[config.mk]
export PLATFORM = ihp-sg13g2
export DESIGN_NAME = sram_bus_arbiter
export DESIGN_NICKNAME = d
export VERILOG_FILES = /design/src/rtl/sram_bus_arbiter.sv
export SDC_FILE = /design/constraint.sdc
export NUM_CORES = 1
export LEC_CHECK = 0
export ABC_CLOCK_PERIOD_IN_PS = 1000
export BUFFER_PORTS_ARGS = -buffer_cell sg13g2_buf_2
export CAP_MARGIN = 20
export CORE_MARGIN = 25
export CORE_UTILIZATION = 44
export CTS_CLUSTER_DIAMETER = 100
export DETAILED_ROUTE_END_ITERATION = 8
export GPL_ROUTABILITY_DRIVEN = 0
export PLACE_DENSITY = 0.78
export SYNTH_ARGS = -nofsm -noshare
export SYNTH_HDL_FRONTEND = slang
export SYNTH_SLANG_ARGS = --single-unit
[constraint.sdc]
create_clock -name clk6x -period 1 [get_ports clk6x]
set_input_delay 0.2 -clock clk6x [delete_from_list [all_inputs] [get_ports clk6x]]
set_output_delay 0.2 -clock clk6x [all_outputs]
set_load 0.02 [all_outputs]
[src/rtl/sram_bus_arbiter.sv]
// ----------------------------------------------------------------------------
// sram_bus_arbiter : CPU/ICD sharing of the external SRAM bus (setup/strobe/hold)
// Optional: SRAM_ARB_ROUNDROBIN_EN alternates grants on simultaneous requests
// Revision: 1.0
// ----------------------------------------------------------------------------
`timescale 1ns/1ps
`default_nettype none

module sram_bus_arbiter #(
  parameter int RD_CYCLES = 2,
  parameter int WR_CYCLES = 2
) (
  input  logic        clk6x,
  input  logic        resetn,
  input  logic        cpu_req,
  input  logic        cpu_rwn,
  input  logic [20:0] cpu_addr,
  input  logic [7:0]  cpu_wdata,
  output logic        cpu_ack,
  output logic [7:0]  cpu_rdata,
  input  logic        icd_req,
  input  logic        icd_rwn,
  input  logic [20:0] icd_addr,
  input  logic [7:0]  icd_wdata,
  output logic        icd_ack,
  output logic [7:0]  icd_rdata,
  output logic [20:0] mem_addr,
  output logic [7:0]  mem_wdata,
  output logic        mem_wdata_oe,
  input  logic [7:0]  mem_rdata,
  output logic        m1cs_n,
  output logic        mrd_n,
  output logic        mwr_n,
  output logic        busy
);

  localparam int MAX_CYCLES = (RD_CYCLES > WR_CYCLES) ? RD_CYCLES : WR_CYCLES;
  localparam int CNT_W      = $clog2(MAX_CYCLES) + 1;
  localparam logic [CNT_W-1:0] RD_LOAD = CNT_W'(RD_CYCLES - 1);
  localparam logic [CNT_W-1:0] WR_LOAD = CNT_W'(WR_CYCLES - 1);

`ifdef SRAM_ARB_ROUNDROBIN_EN
  localparam logic RR_EN = 1'b1;
`else
  localparam logic RR_EN = 1'b0;
`endif

  typedef enum logic [1:0] {
    S_IDLE   = 2'd0,
    S_SETUP  = 2'd1,
    S_STROBE = 2'd2,
    S_HOLD   = 2'd3
  } state_t;

  state_t           r_state;
  logic [CNT_W-1:0] r_cnt;
  logic             r_rwn;
  logic             r_gnt_cpu;
  logic             r_last_cpu;
  logic             r_cpu_ack;
  logic             r_icd_ack;
  logic [7:0]       r_cpu_rdata;
  logic [7:0]       r_icd_rdata;
  logic [20:0]      r_mem_addr;
  logic [7:0]       r_mem_wdata;
  logic             r_oe;
  logic             r_cs_n;
  logic             r_rd_n;
  logic             r_wr_n;

  logic w_any_req;
  logic w_pick_cpu;
  logic w_rwn;

  // CPU wins unless both request and rotation says it is the ICD's turn
  assign w_any_req  = cpu_req | icd_req;
  assign w_pick_cpu = cpu_req & (~icd_req | ~RR_EN | ~r_last_cpu);
  assign w_rwn      = w_pick_cpu ? cpu_rwn : icd_rwn;

  always_ff @(posedge clk6x or negedge resetn) begin
    if (!resetn) begin
      r_state     <= S_IDLE;
      r_cnt       <= '0;
      r_rwn       <= 1'b1;
      r_gnt_cpu   <= 1'b0;
      r_last_cpu  <= 1'b0;
      r_cpu_ack   <= 1'b0;
      r_icd_ack   <= 1'b0;
      r_cpu_rdata <= 8'h00;
      r_icd_rdata <= 8'h00;
      r_mem_addr  <= '0;
      r_mem_wdata <= 8'h00;
      r_oe        <= 1'b0;
      r_cs_n      <= 1'b1;
      r_rd_n      <= 1'b1;
      r_wr_n      <= 1'b1;
    end else begin
      r_cpu_ack <= 1'b0;
      r_icd_ack <= 1'b0;
      case (r_state)
        S_IDLE: begin
          if (w_any_req) begin
            r_gnt_cpu   <= w_pick_cpu;
            r_last_cpu  <= w_pick_cpu;
            r_rwn       <= w_rwn;
            r_mem_addr  <= w_pick_cpu ? cpu_addr : icd_addr;
            r_mem_wdata <= w_pick_cpu ? cpu_wdata : icd_wdata;
            r_cnt       <= w_rwn ? RD_LOAD : WR_LOAD;
            r_cs_n      <= 1'b0;
            r_oe        <= ~w_rwn;
            r_state     <= S_SETUP;
          end
        end
        S_SETUP: begin
          if (r_rwn) r_rd_n <= 1'b0;
          else       r_wr_n <= 1'b0;
          r_state <= S_STROBE;
        end
        S_STROBE: begin
          if (r_cnt == '0) begin
            r_rd_n <= 1'b1;
            r_wr_n <= 1'b1;
            // Sample read data at the end of the last strobe cycle
            if (r_rwn && r_gnt_cpu)  r_cpu_rdata <= mem_rdata;
            if (r_rwn && !r_gnt_cpu) r_icd_rdata <= mem_rdata;
            r_cpu_ack <= r_gnt_cpu;
            r_icd_ack <= ~r_gnt_cpu;
            r_state   <= S_HOLD;
          end else begin
            r_cnt <= r_cnt - 1'b1;
          end
        end
        S_HOLD: begin
          r_cs_n  <= 1'b1;
          r_oe    <= 1'b0;
          r_state <= S_IDLE;
        end
        default: r_state <= S_IDLE;
      endcase
    end
  end

  assign cpu_ack      = r_cpu_ack;
  assign icd_ack      = r_icd_ack;
  assign cpu_rdata    = r_cpu_rdata;
  assign icd_rdata    = r_icd_rdata;
  assign mem_addr     = r_mem_addr;
  assign mem_wdata    = r_mem_wdata;
  assign mem_wdata_oe = r_oe;
  assign m1cs_n       = r_cs_n;
  assign mrd_n        = r_rd_n;
  assign mwr_n        = r_wr_n;
  assign busy         = (r_state != S_IDLE);

endmodule

`default_nettype wire
[ihp-sg13g2_excerpts/config.mk]
# Excerpt of ihp-sg13g2/config.mk
# A value set with ?= is a default, which the design's own settings replace.
export DONT_USE_CELLS += \
sg13g2_lgcp_1 \
sg13g2_sighold \
sg13g2_slgcp_1 \
sg13g2_dfrbp_2
export MIN_ROUTING_LAYER    ?= Metal2
export MAX_ROUTING_LAYER    ?= Metal5
[ihp-sg13g2_excerpts/tech.lef]
# Excerpt of ihp-sg13g2/lef/sg13g2_tech.lef
LAYER Metal1
  TYPE ROUTING ;
  DIRECTION HORIZONTAL ;
  PITCH 0.42 ;
  WIDTH 0.16 ;
END Metal1
LAYER Metal2
  TYPE ROUTING ;
  DIRECTION VERTICAL ;
  PITCH 0.48 ;
  WIDTH 0.20 ;
END Metal2
LAYER Metal3
  TYPE ROUTING ;
  DIRECTION HORIZONTAL ;
  PITCH 0.42 ;
  WIDTH 0.20 ;
END Metal3
LAYER Metal4
  TYPE ROUTING ;
  DIRECTION VERTICAL ;
  PITCH 0.48 ;
  WIDTH 0.20 ;
END Metal4
LAYER Metal5
  TYPE ROUTING ;
  DIRECTION HORIZONTAL ;
  PITCH 0.42 ;
  WIDTH 0.20 ;
END Metal5
# Excerpt of ihp-sg13g2/lef/sg13g2_stdcell.lef
SITE CoreSite
  CLASS CORE ;
  SIZE 0.48 BY 3.78 ;
END CoreSite
[ihp-sg13g2_excerpts/setRC.tcl]
# Excerpt of ihp-sg13g2/setRC.tcl
# Resistance in kohm and capacitance in pF, per um of wire. Final timing uses extracted values instead.
set_layer_rc -layer Metal2 -resistance 2.53519E-03 -capacitance 1.69121E-04
set_layer_rc -layer Metal3 -resistance 1.54329E-03 -capacitance 1.82832E-04
set_layer_rc -layer Metal4 -resistance 6.31424E-04 -capacitance 1.66454E-04
set_layer_rc -layer Metal5 -resistance 6.84051E-04 -capacitance 8.57431E-05
set_wire_rc -signal -resistance 2.07259E-03 -capacitance 1.73072E-04
set_wire_rc -clock -resistance 2.48603E-03 -capacitance 1.44812E-04
[ihp-sg13g2_excerpts/cells.lib]
/* An excerpt, not the whole library; the values are those that the flow read. It holds, for a
   selection of cell families, the type with the most total area after synthesis (run 1). It also
   covers part of the worst setup path after layout (run 1). Some of that path's arcs have their
   delay table, in full. The other tables are samples, cut to their first index points. Everything
   else is left out. */
/* ihp-sg13g2/lib/sg13g2_stdcell_typ_1p20V_25C.lib */
library (sg13g2_stdcell_typ_1p20V_25C) {
  delay_model : table_lookup;
  capacitive_load_unit (1,pf);
  leakage_power_unit : "1pW";
  time_unit : "1ns";
  voltage_unit : "1V";
  input_threshold_pct_fall : 50;
  input_threshold_pct_rise : 50;
  nom_temperature : 25;
  nom_voltage : 1.2;
  output_threshold_pct_fall : 50;
  output_threshold_pct_rise : 50;
  slew_lower_threshold_pct_fall : 20;
  slew_lower_threshold_pct_rise : 20;
  slew_upper_threshold_pct_fall : 80;
  slew_upper_threshold_pct_rise : 80;
  operating_conditions (sg13g2_stdcell_typ_1p20V_25C) {
    process : 1;
    temperature : 25;
    voltage : 1.2;
  }
  lu_table_template (TIMING_DELAY_7x7ds1) {
    variable_1 : input_net_transition;
    variable_2 : total_output_net_capacitance;
  }
  power_lut_template (passive_POWER_7x1ds1) {
    variable_1 : input_transition_time;
  }
  cell (sg13g2_buf_8) {
    area : 23.5872;
    cell_leakage_power : 692.69;
    pin (X) {
      direction : "output";
      function : "A";
      max_capacitance : 2.4;
      timing () {
        related_pin : "A";
        timing_sense : positive_unate;
        timing_type : combinational;
        cell_fall (TIMING_DELAY_7x7ds1) {
          index_1 ("0.0186, 0.0966, 0.174, 0.3294, 0.6408, 1.263, 2.5074");
          index_2 ("0.001, 0.1872, 0.312, 0.5184, 0.864, 1.44, 2.4");
          values ( \
            "0.0630408, 0.128584, 0.164302, 0.222447, 0.319423, 0.480942, 0.749679", \
            "0.100198, 0.166951, 0.202729, 0.260967, 0.357986, 0.519298, 0.787991", \
            "0.124937, 0.193854, 0.229647, 0.287936, 0.384826, 0.546217, 0.814808", \
            "0.160674, 0.234479, 0.270332, 0.328381, 0.425315, 0.58644, 0.855168", \
            "0.209615, 0.292884, 0.329405, 0.386781, 0.483137, 0.643491, 0.912004", \
            "0.270826, 0.368124, 0.405768, 0.465241, 0.5607, 0.720198, 0.98756", \
            "0.347584, 0.465706, 0.509064, 0.569767, 0.666411, 0.82741, 1.09411" \
          );
        }
      }
    }
    pin (A) {
      direction : "input";
      capacitance : 0.00856578;
    }
  }
  cell (sg13g2_dfrbpq_1) {
    area : 48.9888;
    cell_leakage_power : 510.516;
    pin (Q) {
      direction : "output";
      function : "IQ";
      max_capacitance : 0.3;
    }
    pin (CLK) {
      direction : "input";
      capacitance : 0.00276968;
      internal_power () {
        rise_power (passive_POWER_7x1ds1) {
          index_1 ("0.0186, 0.0966");
          values ( \
            "0.0110468, 0.0106605" \
          );
        }
      }
    }
    pin (D) {
      direction : "input";
      capacitance : 0.00141962;
    }
    pin (RESET_B) {
      direction : "input";
      capacitance : 0.00508666;
    }
    ff (IQ,IQN) {
      clear : "RESET_B'";
      clocked_on : "CLK";
      next_state : "D";
    }
  }
  cell (sg13g2_dfrbpq_2) {
    area : 50.8032;
    pin (Q) {
      direction : "output";
      function : "IQ";
      max_capacitance : 0.6;
      timing () {
        related_pin : "CLK";
        timing_sense : non_unate;
        timing_type : rising_edge;
        cell_fall (TIMING_DELAY_7x7ds1) {
          index_1 ("0.0186, 0.0966, 0.174, 0.3294, 0.6408, 1.263, 2.5074");
          index_2 ("0.001, 0.0468, 0.078, 0.1296, 0.216, 0.36, 0.6");
          values ( \
            "0.166796, 0.229169, 0.264228, 0.321604, 0.417295, 0.576601, 0.841756", \
            "0.204373, 0.266674, 0.301771, 0.359087, 0.454836, 0.614001, 0.879566", \
            "0.229688, 0.291984, 0.327085, 0.384473, 0.480137, 0.639458, 0.904642", \
            "0.266348, 0.328652, 0.363775, 0.42114, 0.516847, 0.676008, 0.941281", \
            "0.317347, 0.379652, 0.414753, 0.472102, 0.567793, 0.727, 0.992259", \
            "0.386113, 0.448498, 0.483598, 0.540978, 0.636648, 0.795895, 1.06114", \
            "0.47277, 0.535037, 0.570129, 0.627507, 0.723248, 0.882508, 1.14765" \
          );
        }
      }
    }
    pin (CLK) {
      direction : "input";
      capacitance : 0.00277906;
    }
    pin (D) {
      direction : "input";
      capacitance : 0.00142328;
    }
    pin (RESET_B) {
      direction : "input";
      capacitance : 0.00513072;
    }
    ff (IQ,IQN) {
      clear : "RESET_B'";
      clocked_on : "CLK";
      next_state : "D";
    }
  }
  cell (sg13g2_mux2_1) {
    area : 18.144;
    cell_leakage_power : 246.339;
    pin (X) {
      direction : "output";
      function : "(!S*A0)+(S*A1)";
      max_capacitance : 0.3;
    }
    pin (A0) {
      direction : "input";
      capacitance : 0.00278055;
    }
    pin (A1) {
      direction : "input";
      capacitance : 0.00288461;
    }
    pin (S) {
      direction : "input";
      capacitance : 0.00505031;
    }
  }
}
Word level (Yosys, flattened, before mapping):

Cells that the tools add are included.

* flip-flop bits (word level): 57
* output and inout bits: 52
* word-level logic and storage cells: 64

* add/subtract/negate cells: 1
* eq/ne operators: 8
* multiplexer cells: 21
* bitwise operators: 3
* reductions and logical operators: 17

Operators with widths (count)
* 21-bit 2-to-1 mux: 1
* 3-bit AND reduction: 5
* 1-bit 2-to-1 mux: 10
* 2-bit inequality test (second input constant): 5
* 8-bit 2-to-1 mux: 1
* 1-bit one-hot mux with 2 select lines: 4
* 2-bit one-hot mux with 4 select lines: 1
* 2-bit nonzero test: 4
* 2-bit 2-to-1 mux: 3
* 2-bit AND reduction: 3
* 2-bit == test (second input constant): 2
* 2-bit zero test: 2
* 2-bit one-hot mux with 2 select lines: 1
* 2-bit by 1-bit == test with 1-bit output (second input constant): 1
* 1-bit logical AND: 2
* 1-bit inverter: 2
* 2-bit by 1-bit subtractor with 2-bit output (second input constant): 1
* 1-bit zero test: 1
* 1-bit bitwise OR: 1

Depth between registers and ports, before layout:

Gate-level depths: netlist (run 1).

* depth after elaboration: 4
* gate-level depth with buffers: 5

Worst setup path after synthesis (run 1):

No wires, ideal clock.

* path kind: register to register
* start point: register r_state[0]
* end point: register r_mem_addr[0] (netlist: mem_addr[0])
* arrival time: 0.847 ns
* required time: 0.878 ns
* setup slack: 0.031 ns
* cell stages (with the launch flop): 6
* clock period less this slack: 0.969 ns
* cells stage by stage: dfrbpq_1 -> nor2_2 -> inv_4 -> nor2_2 -> buf_8 -> mux2_1

* cells in the longest elaborated chain, start to end: 2

RTL lines
* from (decl): line 55 `state_t r_state;`
* from (signal assigned): line 82 `r_state <= S_IDLE;`
* from (signal assigned): line 111 `r_state <= S_SETUP;`
* from (signal assigned): line 117 `r_state <= S_STROBE;`
* 2-bit zero test: line 100 `case (r_state)`
* 2-bit AND reduction (no line)
* to (signal assigned): line 106 `r_mem_addr <= w_pick_cpu ? cpu_addr : icd_addr;`
* to (decl): line 64 `logic [20:0] r_mem_addr;`

Every way passes these cells.
A chain may end at the register's enable or synchronous reset.

Worst setup path in the final report (run 1):

* start point: register r_state[1]
* end point: output busy

* cells in the longest elaborated chain, start to end: 1

RTL lines
* 2-bit nonzero test: line 153 `assign busy = (r_state != S_IDLE);`
* to (decl): line 34 `output logic busy`

Every way passes these cells.

Cells and area after synthesis (run 1), for the excerpt's cell types:

Cells by type
* dfrbpq_1: count 57, area 2792.4 sq um
* mux2_1: count 52, area 943.5 sq um
* buf_8: count 6, area 141.5 sq um
* other types (19): count 64, area 841.8 sq um
* all cells: count 179, area 4719.2 sq um

Slew, load and delay along the final worst setup path (run 1):

Loads are pin plus wire capacitance. Wire resistance can move a delay away from a plain table lookup.

* path kind: register to output
* clock arrival at the launching flip-flop: 0.3286 ns

Arcs
* dfrbpq_2: arc CLK->Q, transitions rise->fall, input wire delay 0.0000 ns, input slew 0.0303 ns, fanout 4, load 0.0167 pF, cell delay 0.1937 ns, arrival at the output 0.5224 ns
* nor2_2: arc B->Y, transitions fall->rise, input wire delay 0.0002 ns, input slew 0.0384 ns, fanout 2, load 0.0149 pF, cell delay 0.0808 ns, arrival at the output 0.6033 ns
* inv_4: arc A->Y, transitions rise->fall, input wire delay 0.0001 ns, input slew 0.0790 ns, fanout 4, load 0.0271 pF, cell delay 0.0506 ns, arrival at the output 0.6540 ns
* buf_8: arc A->X, transitions fall->fall, input wire delay 0.0002 ns, input slew 0.0360 ns, fanout 1, load 0.0256 pF, cell delay 0.0799 ns, arrival at the output 0.7341 ns

* arrival time: 0.7346 ns
* required time: 0.8000 ns
* setup slack: 0.0654 ns

==> run metrics, run 1 <==
CP Max Fanout=4; share of layout cells above drive strength 1=53.3%; die area=23600 um2; leak pwr=304 nW; Worst-path clk slew=0.03 ns; fmax=between 1000 and 1500 MHz; Worst Hold Path Cells=2; number of max-fanout violations in the final report=1; wirelength, routed=around 10000 um; design area=6490 um2; Die Ht=154 um; Setup WS post-layout=~0.065 ns; power density cells=~1600 nW/um2; H-tree Lvls=4; transition time of the tightest slew-check pin=0.207 ns; Core Region=10500 um2; RSZ-0062 raised after global routing=yes; Final min period=approximately 0.93 ns; run status=finished with violations; routed len/inst=30.0 um; Synth Cell Area=4720 um2; final setup fails=0; R2R cell count=5; final period utilization=between 90 and 100%; Placed Cells=321; CTS Buf Count=17; Metal2 wire length=5350 um; Seq/Total Area, Yosys=59.2%; Port Buffers=123; yosys warns=1; ant diodes=0; CP endpoint kind=primary output; Pins Over Slew Limit=0; r2r setup slk=between 0.06 and 0.07 ns; critical path class=flip-flop to primary output; #FFs+latches synth=57; Place WS=around 0.056 ns; global-route wire length before repair=approximately 15000 um; initial antenna violation count=0; hold crit path type=input pin to flip-flop; First DRT Iteration DRCs=59; vias=roughly 1800; CTS max path bufs=2; Die X=154 um; Clock Root Buffer=buf_4; GRT Overall Usage=6.21%; post-DP HPWL=8680 um; worst skew pair latency=0.33 ns; commonest non-fill, non-tap cell in the layout=buf_2; number of global-route vias before repair=2107; Slew headroom=91.7%; total negative slack=0 ns; clk_skew=0.00310 ns; Metal3 Routed Length=5100 um; clock tree sinks=57; Synth Net Count=251; Fin. Hold Viols=0; violated checks=max-fanout violations; Layout area overhead=37.6%; largest net degree at the start of global routing=17; cts hold-fix bufs=0; FP Rows=27; ANT nets after route=0; average size of a mapped cell=26.4 um2; DRC errors left=0; Worst EP arrival=0.73 ns; Non-Filler Instances=349; CTS tree=built; DRT Pass-1 Iters=4; dpl cell area=6020 um2; Initial Utilization=45.0%; Worst IR Drop VDD=0.0116 V; Critical Path Source Type=flip-flop; required time of the critical path=0.80 ns; Final Power=about 10 mW; cell count after synthesis=between 150 and 200; grt total ovfl=0; I/O pins=around 120; most frequent cells in the layout=buf_2, dfrbpq_1, mux2_1; WL Metal4=4 um; Max-cap violations=0; # Taps=0; number of vias per cell=between 5 and 6; Yosys cell types=22; Nets=416
per-layer routing:
layer   part of all wire (%)  GRT usage, %
Metal5                     0             0
Metal4                 0.038             0
Metal2                    51          14.2
Metal3                    49          10.9
critical path, cell delays in order (launching register included):
cell and delay [ns]:
dfrbpq_2 0.19, nor2_2 0.08, inv_4 0.05, buf_8 0.08
final cells by class:
cell class / count / area [um2]
Sequential cell: 57 / 2790
Clock inverter: 7 / 38.1
Clock buffer: 17 / 392
Multi-Input combinational cell: 105 / 1690
Timing Repair Buffer: 155 / 1530
Inverter: 8 / 49.0
Fill cell: 530 / 3990
power breakdown:
group	total (mW)	switching (mW)	internal [mW]
Combinational	3.26	1.51	1.75
Clock	1.88	0.655	1.22
Sequential	4.98	0.352	4.62
Total	10.1	2.52	7.60
worst paths after layout:
kind	from	end
max in group asynchronous	resetn	cpu_rdata[1]$_DFFE_PN0P_
hold / removal	mem_rdata[2]	cpu_rdata[2]$_DFFE_PN0P_
hold reg to reg	r_gnt_cpu$_DFFE_PN0P_	icd_ack$_DFF_PN0_
min in group asynchronous	resetn	mem_addr[7]$_DFFE_PN0P_
setup / recovery	r_state[1]$_DFFE_PN0P_	busy
setup reg to reg	r_state[0]$_DFFE_PN0P_	cpu_rdata[1]$_DFFE_PN0P_
stage by stage:
step	hold WS, ns	utilization (%)
CTS	0.0555	61.6
finish	0.0698	61.9
floorplan	0.246	-
detailed placement	0.264	57.4
global route	0.0372	61.9
global placement	0.259	57.4
logic make-up (layout without fill, tap and decap cells):
logic type / count (synthesis) / after routing / synth area share, %
DFF: 57 / 57 / 59.2
xor gates and xnor gates: 1 / 1 / 0.308
AOI/OAI and AO/OA: 11 / 11 / 2.50
buffers and inverters: 17 / 187 / 4.96
muxes: 74 / 74 / 29.3
and+or+nand+nor: 19 / 19 / 3.77
synthesized netlist by cell type:
cell	count	area, um2
a21o_1	3	38.1
a21oi_1	3	27.2
a221oi_1	1	14.5
a22oi_1	1	10.8
buf_4	3	43.5
buf_8	6	142
dfrbpq_1	57	2790
inv_1	7	38.1
inv_4	1	10.9
mux2_1	52	943
mux2_2	22	439
nand2_1	2	14.5
nand2b_1	1	9.07
nand4_1	3	32.7
nor2_1	3	21.8
nor2_2	3	32.7
nor2b_1	1	9.07
nor2b_2	1	12.7
nor3_1	3	27.2
o21ai_1	3	27.2
or2_1	2	18.1
xor2_1	1	14.5
sequential cells by signal, indices dropped and copies added (netlist names), 2 cells and up:
signal,cells
cpu_rdata,8
icd_rdata,8
mem_addr,21
mem_wdata,8
r_cnt,2
r_state,2
what timing repair did:
action,in CTS,in global routing
cloned,0,0
resized for setup,1,2
setup endpoints to repair,1,1
setup buffers,1,3
pin swaps,1,1
(Power assumes the default switching activity.)
==> run 2: changes to the inputs <==
--- a/config.mk
+++ b/config.mk
@@ -14,5 +14,5 @@
 export DETAILED_ROUTE_END_ITERATION = 8
 export GPL_ROUTABILITY_DRIVEN = 0
-export PLACE_DENSITY = 0.78
+export PLACE_DENSITY = 0.75
 export SYNTH_ARGS = -nofsm -noshare
 export SYNTH_HDL_FRONTEND = slang
==> constraint.sdc (replaced) <==
create_clock -name clk6x -period 1 [get_ports clk6x]
set_input_delay 0.15 -clock clk6x [delete_from_list [all_inputs] [get_ports clk6x]]
set_output_delay 0.15 -clock clk6x [all_outputs]
set_load 0.02 [all_outputs]
==> run 2 against run 1 <==
  * The run still ends with max-fanout violations unresolved
  * Design area shrank 0.89%
  * Count of clock-buffer cells in the layout unchanged
  * Final cell count is 1.4% lower
  * Critical path depth rose by 1
  * Largest cell class unchanged
  * First-iteration DRC count is 51% higher
  * Combinational power is 3% lower
  * Utilization shrank 0.55 points
  * Hold slack got worse by 0.047 ns
  * Sequential share of layout area grew 0.36 points
  * Maximum frequency rose by 0.36%
==> run metrics, run 2 (synthesis gave the netlist of run 1 again) <==
run status=finished with violations; violated checks=max-fanout violations; GRT Overall Usage=just over 6%; initial antenna violation count=0; ANT nets after route=0; fmax=1070 MHz; Worst-path clk slew=0.03 ns; Clock Power Share=18.7%; worst skew pair latency=~0.33 ns; Fin. Hold Viols=0; routed len/inst=between 30 and 40 um; clock tree sinks=57; Setup Fix Bufs, Post-CTS=0; DRT Pass-1 Iters=4; leak pwr=around 310 nW; final period utilization=between 90% and 100%; largest net degree at the start of global routing=17; commonest non-fill, non-tap cell in the layout=buf_2; hold crit path type=input pin to flip-flop; transition time of the tightest slew-check pin=0.235 ns; sw power=2.53 mW; clk_skew=about 0.0050 ns; Worst EP arrival=1.14 ns; Slew headroom=between 90 and 100%; final setup fails=0; CP Max Fanout=8; dpl cell area=5980 um2; Placed Cells=320; max reg flops=21; share of layout cells above drive strength 1=between 50% and 60%; CTS tree=built; grt total ovfl=0; critical path class=flip-flop to flip-flop; vias=1862; Max-cap violations=0; post-DP HPWL=8790 um; Pins Over Slew Limit=0; FP Rows=27; # Taps=0; Initial Utilization=~45%; Int Pwr=7.50 mW; Non-Filler Instances=344; Clock Root Buffer=buf_4; CP endpoint kind=flip-flop; number of max-fanout violations in the final report=1; cts hold-fix bufs=0; power density cells=1560 nW/um2; sequential power share=49.7%; number of vias per cell=between 5 and 6; CTS max path bufs=2; most frequent cells in the layout=buf_2, dfrbpq_1, mux2_1; Port Buffers=123; global-route wire length before repair=15400 um; Die X=154 um; Worst IR Drop VDD=approximately 0.012 V; Final Power=10.0 mW; H-tree Lvls=4; Final min period=0.931 ns; Nets=411; number of global-route vias before repair=2121; R2R cell count=4; Worst Hold Path Cells=2; sw frac=25.2%; Comb power frac=31.7%; RSZ-0062 raised after global routing=no; ant diodes=0; Die Ht=around 150 um; I/O pins=124; CTS Buf Count=17; required time of the critical path=1.20 ns; design area=6430 um2; Critical Path Source Type=flip-flop; Resize count post-CTS=0; DRC errors left=0; die area=about 24000 um2; Layout area overhead=36.3%; wirelength, routed=10600 um; First DRT Iteration DRCs=89; Core Region=~10000 um2
[run 2: cell types whose count changed in the layout (fill, tap and decap cells not counted)]
cell	previous run	this run
buf_2	131	128
buf_16	0	1
dfrbpq_2	1	0
buf_1	14	12
dfrbpq_1	56	57
buf_4	1	5
buf_8	26	21
[run 2: worst paths after layout]
check	start	to	slack, ns
worst max-delay path	r_state[1]$_DFFE_PN0P_	icd_rdata[2]$_DFFE_PN0P_	0.07
worst min-delay path	mem_rdata[1]	icd_rdata[1]$_DFFE_PN0P_	0.02
worst max register to register	r_state[1]$_DFFE_PN0P_	icd_rdata[2]$_DFFE_PN0P_	0.07
worst min register to register	r_gnt_cpu$_DFFE_PN0P_	icd_ack$_DFF_PN0_	0.26
max in group asynchronous	resetn	r_state[0]$_DFFE_PN0P_	0.62
min in group asynchronous	resetn	mem_addr[12]$_DFFE_PN0P_	0.08
[run 2: through the flow]
stage	TNS (ns)	util [%]	setup WS [ns]	hold slack, ns
floorplan	0	-	0.0311	0.246
global placement	0	57.1	0.0388	0.255
detailed placement	-0.0631	57.1	-0.0631	0.255
global route	0	61.4	0.00840	0.00346
CTS	0	61.2	0.0238	0.0108
finish	0	61.4	0.0687	0.0224
[run 2: routing by layer]
layer | global-route usage (%) | routed length (um) | vias up
Metal3 | 10.6 | 5040 | 23
Metal1 | - | - | 1011
Metal4 | 0.0963 | 133 | 0
Metal2 | 14.3 | 5380 | 828
Metal5 | 0 | 0 | -
[run 2: cell type report]
class	instances	area [um2]
fill	525	4050
sequential	57	2790
multi-input combinational	105	1690
timing repair buffer	150	1470
clock buffer	17	392
inverter	8	49.0
clock inverter	7	38.1
[run 2: power groups by stage]
stage | combinational, mW | sequential [mW] | clock, mW
floorplan | 1.39 | 5.50 | 0
global placement | 3.16 | 4.99 | 0
detailed placement | 3.20 | 5.02 | 0
CTS | 3.21 | 5.00 | 1.92
global route | 3.42 | 5.09 | 2.01
finish | 3.17 | 4.98 | 1.87
[run 2: critical path: stages, from the launching register on]
cell and delay, ns:
dfrbpq_1 0.22, nor2b_2 0.15, nand4_1 0.14, buf_4 0.14, mux2_1 0.15
==> run 3: changes to the inputs <==
- CORE_UTILIZATION: 44 -> 40
- PLACE_DENSITY: 0.75 -> 0.69
==> run 3 against run 2 <==
  * The run still ends with max-fanout violations unresolved
  * Flip-flop and latch count did not move
  * Routed wire length rose by 2.6%
  * Global-route usage down 0.20 points
==> run metrics, run 3 (synthesis gave the netlist of run 1 again) <==
run status=finished with violations; violated checks=max-fanout violations; number of vias per cell=5.29; sequential cell area=2790 um2; commonest non-fill, non-tap cell in the layout=buf_2; grt total ovfl=0; Die X=159 um; Place WS=around 0.075 ns; Setup WS post-layout=0.0670 ns; clock tree sinks=between 50 and 60; Worst-path clk slew=0.03 ns; total negative slack=0 ns; Fin. Hold Viols=0; leak pwr=363 nW; worst skew pair latency=roughly 0.33 ns; DRT Pass-1 Iters=4; Layout area overhead=37.9%; most frequent cells in the layout=buf_2, dfrbpq_1, mux2_1; GRT Overall Usage=5.94%; power density cells=1540 nW/um2; number of global-route vias before repair=2116; CTS tree=built; Slew headroom=90.7%; Port Buffers=123; ant diodes=0; wirelength, routed=10800 um; die area=25200 um2; Critical Path Source Type=flip-flop; final setup fails=0; hold crit path type=input pin to flip-flop; Max-cap violations=0; required time of the critical path=0.85 ns; RSZ-0062 raised after global routing=no; CTS Buf Count=17; critical path class=flip-flop to primary output; share of layout cells above drive strength 1=51.9%; final period utilization=approximately 93%; Clock Root Buffer=buf_4; FP Rows=28; initial antenna violation count=0; number of max-fanout violations in the final report=1; Final Power=10.1 mW; max reg flops=21; multi-input logic area=1690 um2; Worst EP arrival=just under 0.8 ns; H-tree Lvls=4; Resize count post-CTS=0; fmax=between 1000 and 1500 MHz; I/O pins=124; CP endpoint kind=primary output; CP Max Fanout=4; # Taps=0; routed len/inst=31.0 um; largest net degree at the start of global routing=17; CTS max path bufs=2; vias=1847; transition time of the tightest slew-check pin=0.232 ns; Core Region=11400 um2; Finished Core Util=56.9%; Pins Over Slew Limit=0; Nets=416; Initial Utilization=41.3%; clk_skew=0.00524 ns; DRC errors left=0; Worst IR Drop VDD=0.0180 V; ANT nets after route=0; post-DP HPWL=8940 um; FILL cells=between 500 and 600; First DRT Iteration DRCs=108; Final min period=0.933 ns; Die Ht=159 um; global-route wire length before repair=15900 um
-- run 3: changes by cell type in the layout (fill, tap and decap cells not counted) --
cell | previous run | this run
buf_2 | 128 | 126
buf_16 | 1 | 0
dlygate4sd3_1 | 0 | 5
buf_8 | 21 | 23
buf_1 | 12 | 13
-- run 3: layer usage --
layer	track usage (%)	wire length (um)
Metal2	13.5	5530
Metal3	10.5	5300
Metal4	0	7
Metal5	0	0
-- run 3: path summary, 6_finish.rpt --
check                                            start                       end  slack (ns)  depth (start not counted)
worst min-delay path                      mem_rdata[1]  cpu_rdata[1]$_DFFE_PN0P_        0.03                          2
worst max-delay path            r_state[0]$_DFFE_PN0P_                      busy        0.07                          3
worst min register to register   r_gnt_cpu$_DFFE_PN0P_         icd_ack$_DFF_PN0_        0.29                          1
min in group asynchronous                       resetn         cpu_ack$_DFF_PN0_        0.06                          1
worst max register to register  r_state[0]$_DFFE_PN0P_   mem_addr[9]$_DFFE_PN0P_        0.08                          6
max in group asynchronous                       resetn    r_state[0]$_DFFE_PN0P_        0.64                          2
-- run 3: layout make-up --
| cell class | count | area share, % |
|---|---|---|
| clock buffers | 17 | 6.02 |
| clock inverters | 7 | 0.586 |
| inverters | 8 | 0.753 |
| multi-input cells | 105 | 26.0 |
| flip-flops and latches | 57 | 42.9 |
| repair buffers | 155 | 23.7 |
-- run 3: through the flow --
stage / instances / area (um2) / hold WS, ns
after floorplan: 179 / 4720 / 0.246
after global placement: 320 / 5990 / 0.268
after detailed placement: 320 / 5990 / 0.276
after CTS: 344 / 6420 / 0.000451
after global routing: 349 / 6510 / 0.000366
final: 349 / 6510 / 0.0261
-- run 3: critical path: stages, from the launching register on --
cell,delay (ns)
dfrbpq_1,0.21
nor2_2,0.10
inv_4,0.04
buf_2,0.10
-- run 3: what timing repair did --
action,4_1_cts,5_1_grt
endpoints found under the hold margin,0,6
hold buffers,0,5
setup buffers,0,0
-- run 3: report_power, final --
group / switching (mW) / internal [mW] / total [mW]
sequential: 0.364 / 4.62 / 4.98
combinational: 1.50 / 1.68 / 3.18
clock: 0.664 / 1.22 / 1.89
total: 2.53 / 7.53 / 10.1
